===== src/rtl/sweep_capture_pkg.sv =====
// rtl/sweep_capture_pkg.sv - shared types and constants for the sweep capture block
package sweep_capture_pkg;

    typedef enum logic [2:0] {
        ST_IDLE,
        ST_WAIT,
        ST_SETTLE,
        ST_MEASURE,
        ST_PUSH
    } state_t;

    // Width of the settle/window counters and their parameter buffers
    localparam int CNT_W = 16;

    // Width of the DDS tuning word carried with each result
    localparam int FWORD_W = 32;

    // Result FIFO entry is {tuning word, peak-to-peak}
    function automatic int entry_width(input int adc_w);
        return FWORD_W + adc_w;
    endfunction

endpackage


===== src/rtl/sweep_capture_fifo.sv =====
// rtl/sweep_capture_fifo.sv - synchronous first-word-fall-through result FIFO
module sweep_capture_fifo #(
    parameter int DEPTH = 16,
    parameter int WIDTH = 44
) (
    input  logic                       clk,
    input  logic                       rstn,
    input  logic                       push_i,
    input  logic [WIDTH-1:0]           wdata_i,
    input  logic                       pop_i,
    output logic [WIDTH-1:0]           rdata_o,
    output logic                       full_o,
    output logic                       empty_o,
    output logic [$clog2(DEPTH):0]     level_o
);

    localparam int AW = $clog2(DEPTH);
    localparam int LW = AW + 1;

    logic [WIDTH-1:0] mem_q [DEPTH];
    logic [AW-1:0]    wr_ptr_q;
    logic [AW-1:0]    rd_ptr_q;
    logic [LW-1:0]    level_q;
    logic             do_push;
    logic             do_pop;

    assign full_o  = (level_q == LW'(DEPTH));
    assign empty_o = (level_q == '0);
    assign level_o = level_q;

    // A push into a full FIFO is dropped; a pop on empty is ignored
    assign do_push = push_i && !full_o;
    assign do_pop  = pop_i && !empty_o;

    // Head is visible whenever data is held; reads zero when empty
    assign rdata_o = empty_o ? '0 : mem_q[rd_ptr_q];

    // Storage array, written only on an accepted push
    always_ff @(posedge clk) begin
        if (do_push) begin
            mem_q[wr_ptr_q] <= wdata_i;
        end
    end

    // Pointers and occupancy; simultaneous push and pop leave the level unchanged
    always_ff @(posedge clk) begin
        if (!rstn) begin
            wr_ptr_q <= '0;
            rd_ptr_q <= '0;
            level_q  <= '0;
        end else begin
            if (do_push) begin
                wr_ptr_q <= wr_ptr_q + AW'(1);
            end
            if (do_pop) begin
                rd_ptr_q <= rd_ptr_q + AW'(1);
            end
            case ({do_push, do_pop})
                2'b10:   level_q <= level_q + LW'(1);
                2'b01:   level_q <= level_q - LW'(1);
                default: level_q <= level_q;
            endcase
        end
    end

endmodule


===== src/rtl/sweep_capture.sv =====
// rtl/sweep_capture.sv - per-frequency-point peak-to-peak capture during a DDS sweep
module sweep_capture
    import sweep_capture_pkg::*;
#(
    parameter int FIFO_DEPTH = 16,
    parameter int ADC_W      = 12
) (
    input  logic                          clk,
    input  logic                          rstn,
    input  logic                          param_wen,
    input  logic [15:0]                   settle_cycles,
    input  logic [15:0]                   window_cycles,
    input  logic                          cap_en,
    input  logic [31:0]                   fword,
    input  logic [ADC_W-1:0]              adc_data,
    output logic                          out_valid,
    input  logic                          out_ready,
    output logic [31:0]                   out_fword,
    output logic [ADC_W-1:0]              out_pp,
    output logic [$clog2(FIFO_DEPTH):0]   fifo_level,
    output logic                          overflow,
    output logic                          busy
);

    localparam int ENTRY_W = entry_width(ADC_W);

    state_t             state_q;
    logic [FWORD_W-1:0] fword_q;
    logic [FWORD_W-1:0] point_q;
    logic [CNT_W-1:0]   settle_buf_q;
    logic [CNT_W-1:0]   window_buf_q;
    logic [CNT_W-1:0]   win_cur_q;
    logic [CNT_W-1:0]   cnt_q;
    logic [ADC_W-1:0]   min_q;
    logic [ADC_W-1:0]   max_q;
    logic               first_q;
    logic               busy_q;
    logic               overflow_q;

    logic               change;
    logic               start;
    logic [CNT_W-1:0]   win_eff;
    logic               push_en;
    logic               fifo_full;
    logic               fifo_empty;
    logic [ENTRY_W-1:0] fifo_wdata;
    logic [ENTRY_W-1:0] fifo_rdata;

    assign change = (fword != fword_q);

    // IDLE starts a point unconditionally; every other state restarts on a new word
    assign start = (state_q == ST_IDLE) || change;

    // A zero-length window still takes one sample
    assign win_eff = (window_buf_q == '0) ? CNT_W'(1) : window_buf_q;

    // A point leaving PUSH is written unless capture was dropped on that cycle
    assign push_en    = (state_q == ST_PUSH) && cap_en;
    assign fifo_wdata = {point_q, max_q - min_q};

    // Sweep sequencer: settle after each tuning-word change, then measure, then push
    always_ff @(posedge clk) begin
        if (!rstn) begin
            state_q      <= ST_IDLE;
            fword_q      <= '0;
            point_q      <= '0;
            settle_buf_q <= '0;
            window_buf_q <= '0;
            win_cur_q    <= '0;
            cnt_q        <= '0;
            min_q        <= '0;
            max_q        <= '0;
            first_q      <= 1'b0;
            busy_q       <= 1'b0;
        end else begin
            fword_q <= fword;
            if (param_wen) begin
                settle_buf_q <= settle_cycles;
                window_buf_q <= window_cycles;
            end
            if (!cap_en) begin
                state_q <= ST_IDLE;
                cnt_q   <= '0;
                busy_q  <= 1'b0;
            end else if (start) begin
                // Parameters are frozen here for the whole point
                point_q   <= fword;
                win_cur_q <= win_eff;
                first_q   <= 1'b1;
                busy_q    <= 1'b1;
                if (settle_buf_q == '0) begin
                    state_q <= ST_MEASURE;
                    cnt_q   <= win_eff;
                end else begin
                    state_q <= ST_SETTLE;
                    cnt_q   <= settle_buf_q;
                end
            end else begin
                case (state_q)
                    ST_SETTLE: begin
                        if (cnt_q == CNT_W'(1)) begin
                            state_q <= ST_MEASURE;
                            cnt_q   <= win_cur_q;
                        end else begin
                            cnt_q <= cnt_q - CNT_W'(1);
                        end
                    end
                    ST_MEASURE: begin
                        first_q <= 1'b0;
                        if (first_q) begin
                            min_q <= adc_data;
                            max_q <= adc_data;
                        end else begin
                            if (adc_data < min_q) min_q <= adc_data;
                            if (adc_data > max_q) max_q <= adc_data;
                        end
                        if (cnt_q == CNT_W'(1)) begin
                            state_q <= ST_PUSH;
                            cnt_q   <= '0;
                        end else begin
                            cnt_q <= cnt_q - CNT_W'(1);
                        end
                    end
                    ST_PUSH: begin
                        state_q <= ST_WAIT;
                        busy_q  <= 1'b0;
                    end
                    default: begin
                        state_q <= state_q;
                    end
                endcase
            end
        end
    end

    // Sticky drop flag; only reset clears it
    always_ff @(posedge clk) begin
        if (!rstn) begin
            overflow_q <= 1'b0;
        end else if (push_en && fifo_full) begin
            overflow_q <= 1'b1;
        end
    end

    sweep_capture_fifo #(
        .DEPTH (FIFO_DEPTH),
        .WIDTH (ENTRY_W)
    ) u_fifo (
        .clk     (clk),
        .rstn    (rstn),
        .push_i  (push_en),
        .wdata_i (fifo_wdata),
        .pop_i   (out_ready),
        .rdata_o (fifo_rdata),
        .full_o  (fifo_full),
        .empty_o (fifo_empty),
        .level_o (fifo_level)
    );

    assign out_valid = !fifo_empty;
    assign out_fword = fifo_rdata[ENTRY_W-1:ADC_W];
    assign out_pp    = fifo_rdata[ADC_W-1:0];
    assign overflow  = overflow_q;
    assign busy      = busy_q;

endmodule


===== config.mk =====
export PLATFORM = ihp-sg13g2
export DESIGN_NAME = sweep_capture
export DESIGN_NICKNAME = d
export VERILOG_FILES = /design/src/rtl/sweep_capture_pkg.sv /design/src/rtl/sweep_capture_fifo.sv /design/src/rtl/sweep_capture.sv
export SDC_FILE = /design/constraint.sdc
export NUM_CORES = 1
export LEC_CHECK = 0
export BUFFER_PORTS_ARGS = -buffer_cell sg13g2_buf_2
export CAP_MARGIN = 20
export CORE_UTILIZATION = 35
export DETAILED_ROUTE_END_ITERATION = 7
export SYNTH_ARGS = -nofsm -noshare
export SYNTH_HDL_FRONTEND = slang
export SYNTH_SLANG_ARGS = --single-unit

===== constraint.sdc =====
create_clock -name clk -period 2.3 [get_ports clk]
set_input_delay 0.345 -clock clk [delete_from_list [all_inputs] [get_ports clk]]
set_output_delay 0.345 -clock clk [all_outputs]
set_load 0.01 [all_outputs]

==> impl_metrics.toml <==
[sta]
grt_setup_unrepaired = "true"
finalCriticalPeriod_ns = 2.12
setup_slack_ns = 0.176
hold_viol = 0
hold_slack_ns = 0.154
fin_crit_sh_pct = 92.3
setup_viol = 0
worst_slew_pin_slew_ns = 0.590
clock_skew_ns = 0.0156
slew_headroom_pct = 76.5
max_freq_mhz = 471
maxSlewViolCount = 0
drv_fanout = 1

[final_layout]
instances_no_fill = 4422
finalInstanceArea_sq_mm = 0.0910
fin_util_pct = 41.8
area_growth_syn_to_layout_pct = 18.1
drive_above_1_share_pct = 10.7
nets = 4501

[clock_tree]
htreeDepth = 4
cts_made_buffers = 127
cts_buffer_depth = 3
cts_sinks = 879
insertion_delay_ns = 0.37
clockRootBuffer = "buf_16"
cts_tree = "built"
ctsHoldBuffers = 0
path_clk_slew_ns = 0.02

[grt]
grt_max_degree = 17
grt_pass1_wl_mm = 218
grt_overflow_total = 0
grt_pass1_vias = 28100
antenna_found_initial = 0
grt_usage_pct = 7.41

[die]
start_util_pct = 35.4
ios = 133
rows = 123
die_w_microns = 504
core_sq_mm = 0.218
dieArea_sq_mm = 0.254
tap_cells = 0
die_h_microns = 504

[yosys]
netlist.area_leader.share_pct = 55.9
syn_area_sq_mm = 0.0770
synth_warnings = 1
yosysMostFrequentCell = "dfrbpq_1"
synth_top_area_cell = "dfrbpq_1"
synth_seq_area_share_pct = 55.9
synth_common_cells = "879 x dfrbpq_1, 675 x mux2_1, 211 x buf_1"
synth-main-ff-cell = "dfrbpq_1"
synthCells = 3179
yosys_register_bits = 879
synth_area_leaders = "dfrbpq_1 56%, mux2_1 16%, mux4_1 10%, buf_1 2.0%, o21ai_1 1.9%"
syn_avg_cell_area_sq_um = 24.2
ys_types = 40

[place]
gp_congestion = 0.486
dp_slack_ns = -0.0200
placedCellCount = 4285
placed_cell_area_sq_mm = 0.0849
portBuffers = 132
dpl.hpwl_mm = 113

[detailed_routing]
wl_per_cell_microns = 33.5
ant_nets = 0
vias = 25900
drc_errors = 0
dr.pass1.iters = 4
drt_first_iter_violations = 1100
viasPerCell = 5.85
drt-total-wl_mm = 148

[pwr]
leakage_nw = 8490
powerDensity_mw_per_mm2 = 376
irDropWorstVdd_v = 0.00781

[worst_setup_path]
arrival_ns = 2.37
cp_top_family = "simple AND/OR/NAND/NOR gates"
cp.required_ns = 2.55
slowest_stage = "nor3_1"
cp_num_buf_inv = 3
path_max_fanout = 5
critPathKind = "reg2reg"
cp-end-kind = "flip-flop"
crit_path_start_kind = "flip-flop"
cpPeakStageDelay_ns = 0.30
worst-r2r-setup-slack_ns = 0.18
crit_chain = "xor2_1, or4_1, nor3_1, nand4_1, buf_1, nor2_1, buf_8, nand3_1, buf_2, mux2_1, and2_1"

[status]
status = "finished with violations"
violations = "max-fanout violations"

[min_path]
hold_path_class = "in2reg"

[flow_run]
cap_violations = 0
-- registers in the layout, summed over array words and instances, names as in the netlist, named ones only --
| register | flops |
|---|---|
| window_buf_q | 16 |
| first_q | 1 |
| point_q | 32 |
| min_q | 12 |
| u_fifo.wr_ptr_q | 4 |
| win_cur_q | 16 |
| u_fifo.level_o | 5 |
| busy | 1 |
| settle_buf_q | 16 |
| max_q | 12 |
| cnt_q | 16 |
| overflow | 1 |
| u_fifo.rd_ptr_q | 4 |
| fword_q | 32 |
| state_q | 3 |
| u_fifo.mem_q | 704 |
-- per-layer routing --
metal   wire (microns)  GRT usage (%)  part of all wire, %
Metal2           77500           17.3                   52
Metal3           69100           12.7                   47
Metal4            1450        0.00162                 0.98
Metal5              81        0.00926                0.055
-- repair_timing --
| action | CTS | global route |
|---|---|---|
| setup buffers | 1 | 5 |
| gates resized for setup | 15 | 27 |
| pin swaps | 0 | 4 |
| endpoints found under the setup margin | 37 | 119 |
-- cell usage in the layout (no fill, tap or decap), drive strengths merged, types with 7 or more instances in the layout --
| cell type | instances |
|---|---|
| tiehi | 879 |
| dfrbpq | 879 |
| buf | 719 |
| mux2 | 675 |
| mux4 | 209 |
| nand2 | 169 |
| o21ai | 162 |
| and2 | 144 |
| a21oi | 130 |
| nor2 | 96 |
| nand2b | 66 |
| xor2 | 47 |
| nand3 | 36 |
| inv | 34 |
| nor2b | 28 |
| nor4 | 26 |
| xnor2 | 23 |
| nor3 | 20 |
| a21o | 18 |
| a22oi | 14 |
| nand4 | 9 |
| a221oi | 9 |
| or2 | 7 |
-- through the flow --
stage	setup TNS (ns)	total power (W)
2_1_floorplan	0	0.0215
3_3_place_gp	-1.58	0.0217
3_5_place_dp	-0.164	0.0217
4_1_cts	0	0.0343
5_1_grt	-0.0234	0.0350
6_report	0	0.0342
-- logic make-up after synthesis --
group,after synthesis,share of synthesized area [%]
AO/OA/AOI/OAI,333,4.11
flip-flops,879,55.9
XOR/XNOR,70,1.32
buffers and inverters,389,5.48
other,1,0.00942
AND/OR/NAND/NOR,623,6.95
multiplexers,884,26.2
-- power breakdown --
| group | switching (W) | total (W) | internal [W] |
|---|---|---|---|
| clock network | 0.00448 | 0.0126 | 0.00814 |
| registers | 0.0000805 | 0.0209 | 0.0208 |
| logic | 0.000468 | 0.000684 | 0.000216 |
-- worst register-to-register path: cells and delay by family (launching register included) --
family        cells  stage delay, ns
xor+xnor          1            0.16
buf+inv           3            0.40
flops             1            0.18
mux               1            0.14
simple gates      6            1.12
-- layout make-up --
class	count	area [sq um]
antenna	1	5.44
clock buffer	129	5850
clock inverter	1	5.44
fill	12600	127000
inverter	33	181
multi-input combinational	1910	29800
sequential	879	43100
tie	879	6380
timing repair buffer	590	5720
-- worst paths after layout --
kind | from | end | cells past startpoint
max | fword_q[8]$_SDFF_PN0_ | max_q[4]$_SDFFE_PN0P_ | 11
min reg2reg | u_fifo.mem_q[8][7]$_DFFE_PP_ | u_fifo.mem_q[8][7]$_DFFE_PP_ | 2
min | fword[0] | fword_q[0]$_SDFF_PN0_ | 2
max reg2reg | fword_q[8]$_SDFF_PN0_ | max_q[4]$_SDFFE_PN0P_ | 11
(Power assumes the default switching activity.)
